`config.mk`:
```
export PLATFORM = ihp-sg13g2
export DESIGN_NAME = sat_sub_serial_16_flat
export DESIGN_NICKNAME = d
export VERILOG_FILES = /design/src/rtl/sat_sub_serial_16_if.sv /design/src/rtl/sat_sub_serial_16.sv /design/src/flat_wrapper.sv
export SDC_FILE = /design/constraint.sdc
export NUM_CORES = 1
export LEC_CHECK = 0
export ABC_AREA = 1
export BUFFER_PORTS_ARGS = -buffer_cell sg13g2_buf_2
export CORE_MARGIN = 20
export CORE_UTILIZATION = 42
export DETAILED_ROUTE_END_ITERATION = 8
export GPL_ROUTABILITY_DRIVEN = 1
export SYNTH_ARGS = -nofsm -noshare
export SYNTH_HDL_FRONTEND = slang
export SYNTH_SLANG_ARGS = --single-unit
export TNS_END_PERCENT = 30
```
`constraint.sdc`:
```
create_clock -name clk -period 1.6 [get_ports clk]
set_clock_uncertainty 0.1 [all_clocks]
set_input_delay 0.32 -clock clk [delete_from_list [all_inputs] [get_ports clk]]
set_output_delay 0.32 -clock clk [all_outputs]
set_load 0.005 [all_outputs]
```
`src/rtl/sat_sub_serial_16_if.sv`:
```
// Handshake and operand/result bundle for the serial saturating subtractor.
interface sat_sub_serial_16_if #(
  parameter int WIDTH = 16
);
  logic             start;
  logic [WIDTH-1:0] A;
  logic [WIDTH-1:0] B;
  logic             busy;
  logic             done;
  logic [WIDTH-1:0] Diff;
  logic             Ovfl;

  modport master (
    output start, A, B,
    input  busy, done, Diff, Ovfl
  );

  modport slave (
    input  start, A, B,
    output busy, done, Diff, Ovfl
  );
endinterface

```
`src/rtl/sat_sub_serial_16.sv`:
```
// Multi-cycle saturating subtractor: Diff = sat(A - B), STEP bits per clock,
// LSB slice first, computed as A + ~B + 1 under a start/busy/done handshake.
module sat_sub_serial_16 #(
  parameter int WIDTH = 16,
  parameter int STEP  = 4
) (
  input logic                clk,
  input logic                rst_n,
  sat_sub_serial_16_if.slave bus
);

  localparam int NSTEP = WIDTH / STEP;
  localparam int CNT_W = (NSTEP > 1) ? $clog2(NSTEP) : 1;

  typedef enum logic [0:0] {
    IDLE = 1'b0,
    RUN  = 1'b1
  } state_t;

  state_t                 state_r;
  state_t                 state_nx_s;
  logic                   accept_s;
  logic                   last_s;
  logic [WIDTH-1:0]       a_r;
  logic [WIDTH-1:0]       b_r;
  logic [WIDTH-STEP-1:0]  part_r;
  logic                   carry_r;
  logic [CNT_W-1:0]       cnt_r;
  logic                   busy_r;
  logic                   done_r;
  logic [WIDTH-1:0]       diff_r;
  logic                   ovfl_r;
  logic [STEP:0]          slice_sum_s;
  logic                   cin_msb_s;
  logic                   ovfl_s;
  logic [WIDTH-1:0]       raw_s;

  // Clamp to the representable extreme on the side of the minuend's sign.
  function automatic logic [WIDTH-1:0] sat_value(
    input logic             ovfl,
    input logic             a_sign,
    input logic [WIDTH-1:0] raw
  );
    if (!ovfl) begin
      return raw;
    end else if (a_sign) begin
      return {1'b1, {(WIDTH-1){1'b0}}};
    end else begin
      return {1'b0, {(WIDTH-1){1'b1}}};
    end
  endfunction

  // Current slice adder; operands are shifted so the active slice sits at bit 0.
  always_comb begin
    slice_sum_s = {1'b0, a_r[STEP-1:0]} + {1'b0, ~b_r[STEP-1:0]} + {{STEP{1'b0}}, carry_r};
    cin_msb_s   = slice_sum_s[STEP-1] ^ a_r[STEP-1] ^ ~b_r[STEP-1];
    ovfl_s      = slice_sum_s[STEP] ^ cin_msb_s;
    raw_s       = {slice_sum_s[STEP-1:0], part_r};
  end

  // FSM state register.
  always_ff @(posedge clk or negedge rst_n) begin
    if (!rst_n) begin
      state_r <= IDLE;
    end else begin
      state_r <= state_nx_s;
    end
  end

  // Next-state and accept/last-slice decode.
  always_comb begin
    state_nx_s = state_r;
    accept_s   = 1'b0;
    last_s     = 1'b0;
    case (state_r)
      IDLE: begin
        if (bus.start) begin
          accept_s   = 1'b1;
          state_nx_s = RUN;
        end else begin
          state_nx_s = IDLE;
        end
      end
      RUN: begin
        if (cnt_r == CNT_W'(NSTEP - 1)) begin
          last_s     = 1'b1;
          state_nx_s = IDLE;
        end else begin
          state_nx_s = RUN;
        end
      end
      default: begin
        state_nx_s = IDLE;
      end
    endcase
  end

  // Operand capture, slice accumulation and result load.
  always_ff @(posedge clk or negedge rst_n) begin
    if (!rst_n) begin
      a_r     <= {WIDTH{1'b0}};
      b_r     <= {WIDTH{1'b0}};
      part_r  <= {(WIDTH-STEP){1'b0}};
      carry_r <= 1'b0;
      cnt_r   <= {CNT_W{1'b0}};
      busy_r  <= 1'b0;
      done_r  <= 1'b0;
      diff_r  <= {WIDTH{1'b0}};
      ovfl_r  <= 1'b0;
    end else begin
      done_r <= 1'b0;
      if (accept_s) begin
        a_r     <= bus.A;
        b_r     <= bus.B;
        carry_r <= 1'b1;
        cnt_r   <= {CNT_W{1'b0}};
        busy_r  <= 1'b1;
      end else if (state_r == RUN) begin
        a_r     <= a_r >> STEP;
        b_r     <= b_r >> STEP;
        part_r  <= raw_s[WIDTH-1:STEP];
        carry_r <= slice_sum_s[STEP];
        cnt_r   <= cnt_r + CNT_W'(1);
        // On the last slice a_r[STEP-1] is the original sign bit of A.
        if (last_s) begin
          diff_r <= sat_value(ovfl_s, a_r[STEP-1], raw_s);
          ovfl_r <= ovfl_s;
          done_r <= 1'b1;
          busy_r <= 1'b0;
        end
      end
    end
  end

  assign bus.busy = busy_r;
  assign bus.done = done_r;
  assign bus.Diff = diff_r;
  assign bus.Ovfl = ovfl_r;

endmodule

```
`src/flat_wrapper.sv`:
```
// flat-port wrapper written by rule: the top's interface ports become plain ports
module sat_sub_serial_16_flat 
#(
  parameter int WIDTH = 16,
  parameter int STEP  = 4
)
  (clk, rst_n, bus_start, bus_A, bus_B, bus_busy, bus_done, bus_Diff, bus_Ovfl);
  sat_sub_serial_16_if #(.WIDTH(WIDTH)) bus_i ();
  input logic clk;
  input logic rst_n;
  input wire logic [$bits(bus_i.start)-1:0] bus_start;
  input wire logic [$bits(bus_i.A)-1:0] bus_A;
  input wire logic [$bits(bus_i.B)-1:0] bus_B;
  output wire logic [$bits(bus_i.busy)-1:0] bus_busy;
  output wire logic [$bits(bus_i.done)-1:0] bus_done;
  output wire logic [$bits(bus_i.Diff)-1:0] bus_Diff;
  output wire logic [$bits(bus_i.Ovfl)-1:0] bus_Ovfl;
  assign bus_i.start = bus_start;
  assign bus_i.A = bus_A;
  assign bus_i.B = bus_B;
  assign bus_busy = bus_i.busy;
  assign bus_done = bus_i.done;
  assign bus_Diff = bus_i.Diff;
  assign bus_Ovfl = bus_i.Ovfl;
  sat_sub_serial_16 #(.WIDTH(WIDTH), .STEP(STEP)) u_core (.clk(clk), .rst_n(rst_n), .bus(bus_i));
endmodule
```
==> results of run 1 <==
final timing paths:
| check | to | cells past startpoint | start | slack [ns] |
|---|---|---|---|---|
| min | u_core.a_r[15] | 3 | bus_A[15] | 0.06 |
| max | u_core.bus.Diff[11] | 11 | u_core.a_r[0] | 0.28 |
| min in group asynchronous | u_core.carry_r | 1 | rst_n | 0.13 |
| max reg2reg | u_core.bus.Diff[11] | 11 | u_core.a_r[0] | 0.28 |
| max in group asynchronous | u_core.bus.Diff[0] | 3 | rst_n | 0.88 |
| min reg2reg | u_core.bus.Diff[10] | 2 | u_core.bus.Diff[10] | 0.19 |
metal layers:
metal	up-vias	track usage [%]	part of all wire, %
Metal5	-	0	0
Metal4	0	0	1.7
Metal3	14	9.396	46
Metal2	950	13.79	53
Metal1	1267	-	-
power breakdown:
part           switching (mW)  internal (mW)
Combinational           0.823          0.744
Clock                   0.470          0.777
Sequential              0.271           3.26
Total                    1.56           4.79
sequential cells by signal, indices dropped and copies added (netlist names):
name	count
u_core.a_r	16
u_core.bus.Ovfl	1
u_core.state_r	1
u_core.bus.Diff	16
u_core.bus.busy	1
u_core.bus.done	1
u_core.cnt_r	2
u_core.carry_r	1
u_core.part_r	12
u_core.b_r	16
logic make-up (layout without fill, tap and decap cells):
kind of cell | Yosys count | in the layout | synth area share [%]
AOI/OAI and AO/OA | 37 | 37 | 6.355
xor gates and xnor gates | 5 | 5 | 1.331
buffers and inverters | 39 | 143 | 5.424
DFF | 67 | 67 | 60.20
muxes | 9 | 9 | 2.995
and+or+nand+nor | 163 | 163 | 23.69
area by class of cell:
type	count	area share [%]
clock buffers	17	6.005
clock inverters	13	1.084
inverters	26	2.419
multi-input cells	214	28.72
flip-flops and latches	67	50.29
repair buffers	87	11.48
layout by cell type, fill, tap and decap left out:
cell,instances
o21ai_1,27
nor2_1,20
buf_8,17
xnor2_1,4
inv_4,2
a21oi_2,1
buf_2,56
nor3_2,1
inv_2,3
nor2b_1,4
a22oi_1,1
nand2_2,3
a21oi_1,7
mux2_1,9
buf_1,30
nand2b_1,1
a21o_1,1
xor2_1,1
nor2b_2,1
inv_1,34
nand3_1,25
nor2_2,8
buf_4,1
dfrbpq_1,67
nand2_1,100
stage by stage:
step	utilization, %	instance area, um^2	setup slack, ns	power, mW	hold slack, ns
2_1_floorplan	-	5452	0.4384	4.650	0.1680
3_3_place_gp	48.63	6064	0.3361	5.116	0.1774
3_5_place_dp	48.63	6064	0.2760	5.171	0.1829
4_1_cts	52.34	6526	0.2591	6.434	0.04736
5_1_grt	52.34	6526	0.1529	6.732	0.03757
6_report	52.34	6526	0.2786	6.350	0.05685
worst max-delay path, cell delays in order, from the launching register on:
cell	delay [ns]
dfrbpq_1	0.21
inv_2	0.04
nor2_2	0.05
inv_1	0.04
o21ai_1	0.06
nand2_1	0.08
nand2_2	0.06
a21oi_2	0.08
nor2_2	0.15
buf_1	0.17
nor2_2	0.05
o21ai_1	0.09
==> impl_summary.txt, run 1 <==
----------------------------------------------------
[STA]
  Number of setup violations in the final report ... 0
  Unrepaired setup endpoints after global routing ... false
  Final hold vios ... 0
  Transition at the pin with the smallest max-transition slack ... roughly 0.22 ns
  Number of max-fanout violations in the final report ... 1
  Max-slew headroom at the worst pin ... 91.05%
  Final-report max-slew violation count ... 0
  Share of the clock period used by the worst path after layout ... ~83%
  Min cycle time layout ... between 1 and 1.5 ns
  Setup Total Neg Slack ... 0 ns
  Max Fclk ... between 700 and 800 MHz

[Placed design]
  Post-Place Cells ... about 390
  Number of input and output port buffers inserted ... 53
  Placed wire-length estimate after detailed placement ... just over 7000 um
  Weighted congestion at the end of routability-driven global placement ... 0.5298

[Global route]
  Overall routing resource usage ... around 5.7%
  Maximum number of pins on one net before global-route repair ... 17
  Residual overflow from global routing ... 0
  Antenna violations before repair ... 0
  Number of global-route vias before repair ... 2,493
  Wire length of the first global-routing pass ... approximately 15,000 um

[Floorplanning]
  Number of top-level pins ... between 50 and 60
  Total Die Area ... between 20,000 and 25,000 um^2
  Core Area ... ~12,000 um^2
  Number of well taps ... 0
  Die outline height ... 153.9 um
  Starting utilization of the core area ... a little over two fifths
  Site Rows ... 29
  Width of the chip ... about 150 um

[Clocking]
  Clock tree from TritonCTS ... built
  CTS root buffer ... buf_4
  Post-CTS setup buffer count ... 0
  CTS H-tree depth ... 4
  Maximum clock path buffer count ... 2
  Quantity of hold-fixing buffers added after cts ... 0
  Clock sink count ... 67
  Post-CTS Resized ... 0
  Skew-Pair Late Insertion Delay ... around 0.33 ns
  Clock buffers created by TritonCTS ... 17
  Clock transition at the registers of the reported paths ... approximately 0.03 ns

[Layout]
  Layout cell share with drive strength beyond 1 ... between 20% and 30%
  Number of antenna repair diodes ... 0
  Combined area of the multi-input logic cells ... ~1900 um^2
  Final Net Count ... approximately 450
  Layout overhead on the synthesized area ... 19.70%
  Number of non-filler instances in the completed layout ... between 400 and 500
  Footprint of the flip-flops and latches ... between 3000 and 4000 um^2
  # fillers ... around 710

[Synth]
  Distinct cell type count after synthesis ... 25
  Most common cell in the synthesized netlist ... nand2_1
  Dominant cell type by area after synthesis ... dfrbpq_1
  Register bit count reported by yosys ... 67
  Top cell types by occurrence after synthesis ... 100 x nand2_1, 67 x dfrbpq_1, 27 x o21ai_1
  Total standard cell area after synthesis ... roughly 5500 um^2
  Seq/Total Area, Yosys ... about three fifths
  Leading post-synthesis cells by cell area ... dfrbpq_1 60%, nand2_1 13%, o21ai_1 4.5%
  Share of Yosys cell area claimed by the top area cell type ... between 60% and 70%
  Post-synthesis average cell area ... ~17 um^2
  Most instantiated flip-flop cell in the synthesis netlist ... dfrbpq_1
  Cell count after synthesis ... 320
  Number of warnings printed during yosys synthesis ... 1
  Synth Net Count ... 355

[Worst setup path]
  Data required time of the critical path ... roughly 1.7 ns
  CP Capture Type ... register
  Arrival time of data at the critical path endpoint ... between 1 and 1.5 ns
  Critical-path maximum fanout ... 7
  Kind of start point of the critical path ... register
  Type of the worst setup path ... reg2reg

[Power]
  Pwr per Cell Area ... a little under 1000 nW/um^2
  Leakage power figure ... between 400 and 500 nW
  Worst ir drop on vdd ... around 9100 uV

[Route]
  Post-Route WL ... about 9300 um
  Drt initial violations ... roughly 120
  Routed wl Metal4 ... 154 um
  Average wire per standard cell ... 21.95 um
  Total via count in the routed design ... 2,231
  Number of optimization iterations in the first detailed-route pass ... 4
  DRC violations left ... 0
  Number of nets still failing antenna checks after routing ... 0
  Metal3 Wirelength ... 4243 um
  Vias per inst ... about 5.3
  Total routed wire length on the Metal2 layer ... between 4000 and 5000 um

[Job]
  Number of max-cap violations ... 0

[Hold path]
  Hold/Removal Path Class ... in2reg

[Status]
  Outcome ... finished with violations
  Failing checks ... fanout limit

----------------------------------------------------
No activity file was read; power rests on OpenSTA's default activity.
==> run 2, diff against run 1 <==
- clock period: 1.6 -> 1.3 ns (I/O delays scaled with it)
==> impl_summary.txt, run 2 (same netlist as run 1, synthesis figures left out) <==
----------------------------------------------------
[Clocking]
  CTS root buffer ... buf_4
  Clock sink count ... 67 (unchanged)
  Clock tree from TritonCTS ... built
  Skew-Pair Late Insertion Delay ... 0.33 ns (about the same)
  Maximum clock path buffer count ... 2 (unchanged)
  Clock transition at the registers of the reported paths ... 0.03 ns (about the same)
  CTS H-tree depth ... 4 (unchanged)
  Clock buffers created by TritonCTS ... 17 (unchanged)

[STA]
  Number of max-fanout violations in the final report ... 1 (unchanged)
  Final hold vios ... 0 (unchanged)
  Transition at the pin with the smallest max-transition slack ... 0.2617 ns (+0.03743 ns)
  Min cycle time layout ... 1.227 ns (-0.09417 ns)
  Number of setup violations in the final report ... 0 (unchanged)
  Max-slew headroom at the worst pin ... 89.56% (-1.5 points)
  Share of the clock period used by the worst path after layout ... 94.41% (+12 points)
  Final-report max-slew violation count ... 0 (unchanged)
  Max Fclk ... 814.8 MHz (+7.7%)

[Worst setup path]
  R2r startpoint ... u_core.a_r[0]
  Type of the worst setup path ... reg2reg
  R2R cell count ... 11 (unchanged)
  Internal reg-to-reg setup slack ... 0.07 ns (-0.21 ns)
  Data required time of the critical path ... 1.40 ns (-0.30 ns)
  Critical-path maximum fanout ... 8 (+1)
  First element of the critical path ... u_core.a_r[0]
  Kind of start point of the critical path ... register
  CP Capture Type ... register
  Reg-to-reg critical path endpoint ... u_core.bus.Diff[6]
  Arrival time of data at the critical path endpoint ... 1.33 ns (-0.09 ns)

[Layout]
  Final Net Count ... 469 (+4.7%)
  Number of antenna repair diodes ... 0 (unchanged)
  Utilization of the core after routing ... 55.00% (+2.7 points)
  Number of non-filler instances in the completed layout ... 445 (+5.0%)
  Layout overhead on the synthesized area ... 25.79%
  Leading cell type in the layout, fill and taps excluded ... nand2_1
  # fillers ... 680 (-4.1%)
  Commonest cells after routing, fill and taps aside ... 100 x nand2_1, 65 x dfrbpq_1, 61 x buf_2
  Layout cell share with drive strength beyond 1 ... 23.15% (+1.2 points)

[Placed design]
  Weighted congestion at the end of routability-driven global placement ... 0.5381 (+1.6%)
  Number of input and output port buffers inserted ... 53 (unchanged)
  Placed wire-length estimate after detailed placement ... 7100 um (-2.1%)
  Post-Place Cells ... 396 (+0.51%)

[Floorplanning]
  Die outline height ... 153.9 um (unchanged)
  Number of top-level pins ... 54 (unchanged)
  Number of well taps ... 0 (unchanged)
  Site Rows ... 29 (unchanged)
  Core Area ... 12,470 um^2 (unchanged)
  Total Die Area ... 23,700 um^2 (unchanged)
  Starting utilization of the core area ... 43.72% (unchanged)
  Width of the chip ... 153.9 um (unchanged)

[Global route]
  Antenna violations before repair ... 0 (unchanged)
  Maximum number of pins on one net before global-route repair ... 17 (unchanged)
  Wire length of the first global-routing pass ... 14,590 um (-3.2%)
  Residual overflow from global routing ... 0 (unchanged)
  Overall routing resource usage ... 5.555% (-0.11 points)
  Number of global-route vias before repair ... 2,456 (-1.5%)

[Status]
  Outcome ... finished with violations
  Failing checks ... fanout limit

[Route]
  Drt initial violations ... 91 (-24%)
  Post-Route WL ... 9475 um (+1.8%)
  Average wire per standard cell ... 21.29 um (-3.0%)
  DRC violations left ... 0 (unchanged)
  Vias per inst ... 5.319 (+1.1%)
  Number of nets still failing antenna checks after routing ... 0 (unchanged)
  Total via count in the routed design ... 2,367 (+6.1%)
  Number of optimization iterations in the first detailed-route pass ... 4 (unchanged)

[Job]
  Number of max-cap violations ... 0 (unchanged)

[Power]
  Pwr per Cell Area ... 1171 nW/um^2 (+20%)
  Leakage power figure ... 394.4 nW (-3.4%)
  Worst ir drop on vdd ... 14,350 uV (+57%)

[Hold path]
  Endpoint of the worst hold path ... u_core.a_r[8]
  Hold path start ... bus_A[8]
  Hold/Removal Path Class ... in2reg
  Hold-critical path depth ... 3 (unchanged)

----------------------------------------------------
## run 2: layout make-up
class	instances	area, um^2	area share, %
Sequential cell	67	3286	47.91
Multi-Input combinational cell	214	1874	27.33
Timing Repair Buffer	108	1078	15.71
Clock buffer	17	391.9	5.714
Inverter	26	157.9	2.302
Clock inverter	13	70.76	1.032
## run 2: what timing repair did
action,4_1_cts,5_1_grt
endpoints found under the hold margin,8,5
hold buffers,8,5
resized for setup,0,7
setup buffers,0,6
endpoints found under the setup margin,0,16
## run 2: metal layers
| layer | vias up | global-route usage, % | part of all wire [%] | wire (um) |
|---|---|---|---|---|
| Metal4 | 0 | 0 | 0.75 | 71 |
| Metal1 | 1305 | - | - | - |
| Metal2 | 1042 | 13.86 | 54 | 5150 |
| Metal3 | 20 | 8.940 | 45 | 4253 |
| Metal5 | - | 0 | 0 | 0 |
## run 2: through the flow
stage	hold WS, ns	area (um^2)	setup TNS, ns	worst slack [ns]	power (mW)
5_1_grt	0.001372	6858	-0.03681	-0.02463	8.486
3_5_place_dp	0.1808	6105	0	0.03128	6.397
2_1_floorplan	0.1680	5452	0	0.1384	5.723
6_report	0.01516	6858	0	0.07273	8.031
3_3_place_gp	0.1763	6105	0	0.09788	6.324
4_1_cts	0.001759	6699	0	0.01380	7.975
## run 2: power by group
| group | total [mW] | switching, mW | internal, mW |
|---|---|---|---|
| Sequential | 4.35 | 0.323 | 4.02 |
| Clock | 1.54 | 0.585 | 0.956 |
| Combinational | 2.14 | 1.09 | 1.05 |
## run 2: worst max-delay path by stage
stage / end / slack, ns / cells after the start
after global placement: u_core.bus.Diff[1] / 0.1 / 10
after CTS: u_core.bus.Diff[12] / 0.01 / 11
after floorplan: u_core.bus.Diff[13] / 0.14 / 10
after detailed placement: u_core.bus.Diff[5] / 0.03 / 10
after global routing: u_core.bus.Diff[5] / -0.02 / 11
final: u_core.bus.Diff[6] / 0.07 / 11
## run 2: worst max-delay path, stage by stage, from the launching register on
cell      delay [ns]
dfrbpq_2        0.20
inv_2           0.03
nor2_2          0.06
inv_1           0.04
o21ai_1         0.05
nand2_1         0.09
nand2_2         0.05
a21oi_2         0.08
nor2_2          0.14
buf_8           0.12
nor2_1          0.03
o21ai_1         0.09
==> run 3, diff against run 2 <==
- ABC_AREA: 1 -> not set
==> impl_summary.txt, run 3 <==
----------------------------------------------------
[Floorplanning]
  Total Die Area ... 24,910 um^2 (+5.1%)
  Site Rows ... 30 (+3.4%)
  Die outline height ... 157.8 um (+2.5%)
  Starting utilization of the core area ... 43.73% (about the same)
  Core Area ... 13,340 um^2 (+6.9%)
  Width of the chip ... 157.8 um (+2.5%)
  Number of top-level pins ... 54 (unchanged)
  Number of well taps ... 0 (unchanged)

[STA]
  Final hold vios ... 0 (unchanged)
  Transition at the pin with the smallest max-transition slack ... 0.2121 ns (-0.04959 ns)
  Number of max-fanout violations in the final report ... 1 (unchanged)
  Number of setup violations in the final report ... 3 (+3)
  Share of the clock period used by the worst path after layout ... 100.3% (+5.9 points)
  Worst hold slack after final layout ... 0.02571 ns (+0.01055 ns)
  Final-report max-slew violation count ... 0 (unchanged)
  Max-slew headroom at the worst pin ... 91.54% (+2.0 points)
  Max Fclk ... 767.2 MHz (-5.8%)
  Min cycle time layout ... 1.303 ns (+0.07613 ns)
  Smallest setup slack after layout ... -0.003396 ns (-0.07613 ns)
  Unrepaired setup endpoints after global routing ... true

[Power]
  Comb pwr share ... 27.3% (+0.6 points)
  Share of total power in sequential cells ... 53.0% (-1.1 points)
  Total power of the final layout ... 7.908 mW (-1.5%)
  Internal power consumption ... 5.859 mW (-2.8%)
  Net switching power ... 2.049 mW (+2.4%)
  Portion of total power attributed to the clock network ... 19.7% (+0.5 points)
  Fraction of power spent switching nets ... 25.91% (+1.0 points)
  Leakage power figure ... 428.2 nW (+8.6%)
  Worst ir drop on vdd ... 16,420 uV (+14%)
  Pwr per Cell Area ... 1106 nW/um^2 (-5.5%)

[Route]
  Post-Route WL ... 10,690 um (+13%)
  DRC violations left ... 0 (unchanged)
  Total via count in the routed design ... 2,734 (+16%)
  Top Metal Used ... Metal4
  Routed wl Metal4 ... 241 um (+240%)
  Number of nets still failing antenna checks after routing ... 0 (unchanged)
  Number of optimization iterations in the first detailed-route pass ... 4 (unchanged)
  Vias per inst ... 5.829 (+9.6%)
  Drt initial violations ... 114 (+25%)
  Total routed wire length on the Metal2 layer ... 5866 um (+14%)
  Average wire per standard cell ... 22.80 um (+7.1%)
  Metal3 Wirelength ... 4582 um (+7.7%)

[Synth]
  Most common cell in the synthesized netlist ... dfrbpq_1
  Leading post-synthesis cells by cell area ... dfrbpq_1 56%, a21oi_1 7.9%, nand2_1 7.0%
  Seq/Total Area, Yosys ... 56.29% (-3.9 points)
  Number of warnings printed during yosys synthesis ... 1 (unchanged)
  Synth Net Count ... 379 (+6.8%)
  Distinct cell type count after synthesis ... 27 (+8.0%)
  Share of Yosys cell area claimed by the top area cell type ... 56.29% (-3.9 points)
  Most instantiated flip-flop cell in the synthesis netlist ... dfrbpq_1
  Top cell types by occurrence after synthesis ... 67 x dfrbpq_1, 56 x nand2_1, 51 x a21oi_1
  Dominant cell type by area after synthesis ... dfrbpq_1
  Post-synthesis average cell area ... 16.95 um^2 (-0.51%)
  Register bit count reported by yosys ... 67 (unchanged)
  Total standard cell area after synthesis ... 5831 um^2 (+7.0%)
  Cell count after synthesis ... 344 (+7.5%)

[Clocking]
  Maximum clock path buffer count ... 2 (unchanged)
  CTS root buffer ... buf_4
  CTS H-tree depth ... 4 (unchanged)
  Clock tree from TritonCTS ... built
  Clock sink count ... 67 (unchanged)
  Skew-Pair Late Insertion Delay ... 0.33 ns (about the same)
  Clock transition at the registers of the reported paths ... 0.03 ns (about the same)
  Post-CTS setup buffer count ... 0 (unchanged)
  Clock buffers created by TritonCTS ... 17 (unchanged)

[Worst setup path]
  R2R cell count ... 7 (-4)
  R2r startpoint ... u_core.a_r[0]
  Type of the worst setup path ... reg2reg
  Internal reg-to-reg setup slack ... -0.003 ns (-0.08 ns)
  Critical-path maximum fanout ... 8 (unchanged)
  Reg-to-reg critical path endpoint ... u_core.bus.Diff[11]
  Data required time of the critical path ... 1.41 ns (about the same)
  Cell Chain, Critical Path ... nand2b_1 > nand4_1 > a221oi_1 > nand3b_1 > buf_4 > buf_1 > a22oi_1
  Critical-path cell with the highest stage delay ... dfrbpq_2
  Kind of start point of the critical path ... register
  Largest incremental delay on the critical path ... 0.21 ns (about the same)
  CP Capture Type ... register
  Arrival time of data at the critical path endpoint ... 1.41 ns (+0.08 ns)

[Global route]
  Overall routing resource usage ... 6.230% (+0.68 points)
  Residual overflow from global routing ... 0 (unchanged)
  Number of global-route vias before repair ... 2,782 (+13%)
  Maximum number of pins on one net before global-route repair ... 17 (unchanged)
  Antenna violations before repair ... 0 (unchanged)
  Wire length of the first global-routing pass ... 17,210 um (+18%)

[Layout]
  Number of antenna repair diodes ... 0 (unchanged)
  Leading cell type in the layout, fill and taps excluded ... dfrbpq_1
  Final Net Count ... 493 (+5.1%)
  Number of non-filler instances in the completed layout ... 469 (+5.4%)
  Layout cell share with drive strength beyond 1 ... 17.48% (-5.7 points)
  Commonest cells after routing, fill and taps aside ... 64 x dfrbpq_1, 57 x buf_2, 56 x nand2_1
  Layout overhead on the synthesized area ... 22.59%
  Utilization of the core after routing ... 53.61% (-1.4 points)

[Hold path]
  Endpoint of the worst hold path ... u_core.b_r[13]
  Hold path start ... bus_B[13]
  Hold/Removal Path Class ... in2reg
  Hold-critical path depth ... 3 (unchanged)

[Placed design]
  Place WS ... -0.04957 ns (-0.08086 ns)
  Weighted congestion at the end of routability-driven global placement ... 0.4929 (-8.4%)
  Placed wire-length estimate after detailed placement ... 8155 um (+15%)
  Post-Place Cells ... 432 (+9.1%)
  Number of input and output port buffers inserted ... 53 (unchanged)

[Job]
  Number of max-cap violations ... 0 (unchanged)

[Status]
  Outcome ... finished with violations
  Failing checks ... fanout limit, setup timing

----------------------------------------------------
## run 3: critical path: cells and delay by family, from the launching register on
| kind | cells | cell delay [ns] |
|---|---|---|
| compound gates | 2 | 0.28 |
| buf+inv | 2 | 0.22 |
| simple gates | 3 | 0.36 |
| flops | 1 | 0.21 |
## run 3: cell type report
type                            count  area [um^2]
Clock buffer                       17        391.9
Clock inverter                     13        70.76
Fill cell                         751         6187
Inverter                           10        54.43
Multi-Input combinational cell    241         2252
Sequential cell                    67         3288
Timing Repair Buffer              121         1092
## run 3: power by group through the flow
stage          Combinational, mW  Sequential, mW  Clock [mW]
2_1_floorplan               1.55            4.12           0
3_3_place_gp                2.10            4.20           0
3_5_place_dp                2.14            4.22           0
4_1_cts                     2.16            4.20        1.59
5_1_grt                     2.41            4.26        1.67
6_report                    2.16            4.19        1.56
## run 3: stage by stage
step / TNS (ns) / instance area, um^2
after floorplan: 0 / 5831
after global placement: 0 / 6563
after detailed placement: -0.2082 / 6563
after CTS: 0 / 7112
after global routing: -0.8013 / 7149
final: -0.005851 / 7149
## run 3: worst max path at each step
stage               slack (ns)                  end            from
finish                  -0.003  u_core.bus.Diff[11]   u_core.a_r[0]
global placement          0.01   u_core.bus.Diff[2]   u_core.a_r[1]
detailed placement       -0.05  u_core.bus.Diff[11]   u_core.a_r[1]
CTS                      0.001  u_core.bus.Diff[11]   u_core.a_r[0]
global route             -0.11  u_core.bus.Diff[10]   u_core.a_r[0]
floorplan                 0.03  u_core.bus.Diff[10]  u_core.carry_r
## run 3: cells by family after synthesis
group,count (synthesis),synth area share (%)
and+or+nand+nor,124,17.58
DFF,67,56.29
xor gates and xnor gates,6,1.494
muxes,9,2.801
buffers and inverters,36,5.103
AOI/OAI and AO/OA,102,16.73
## run 3: repair_timing
| item | CTS | global route |
|---|---|---|
| hold endpoints to repair | 5 | 2 |
| pin swaps | 3 | 0 |
| hold buffers | 5 | 2 |
| gates resized for setup | 3 | 2 |
| setup endpoints to repair | 8 | 13 |
## run 3: metal layers
layer,vias up,GRT usage (%)
Metal5,-,0
Metal4,0,0
Metal3,46,9.661
Metal2,1222,15.98
Metal1,1466,-
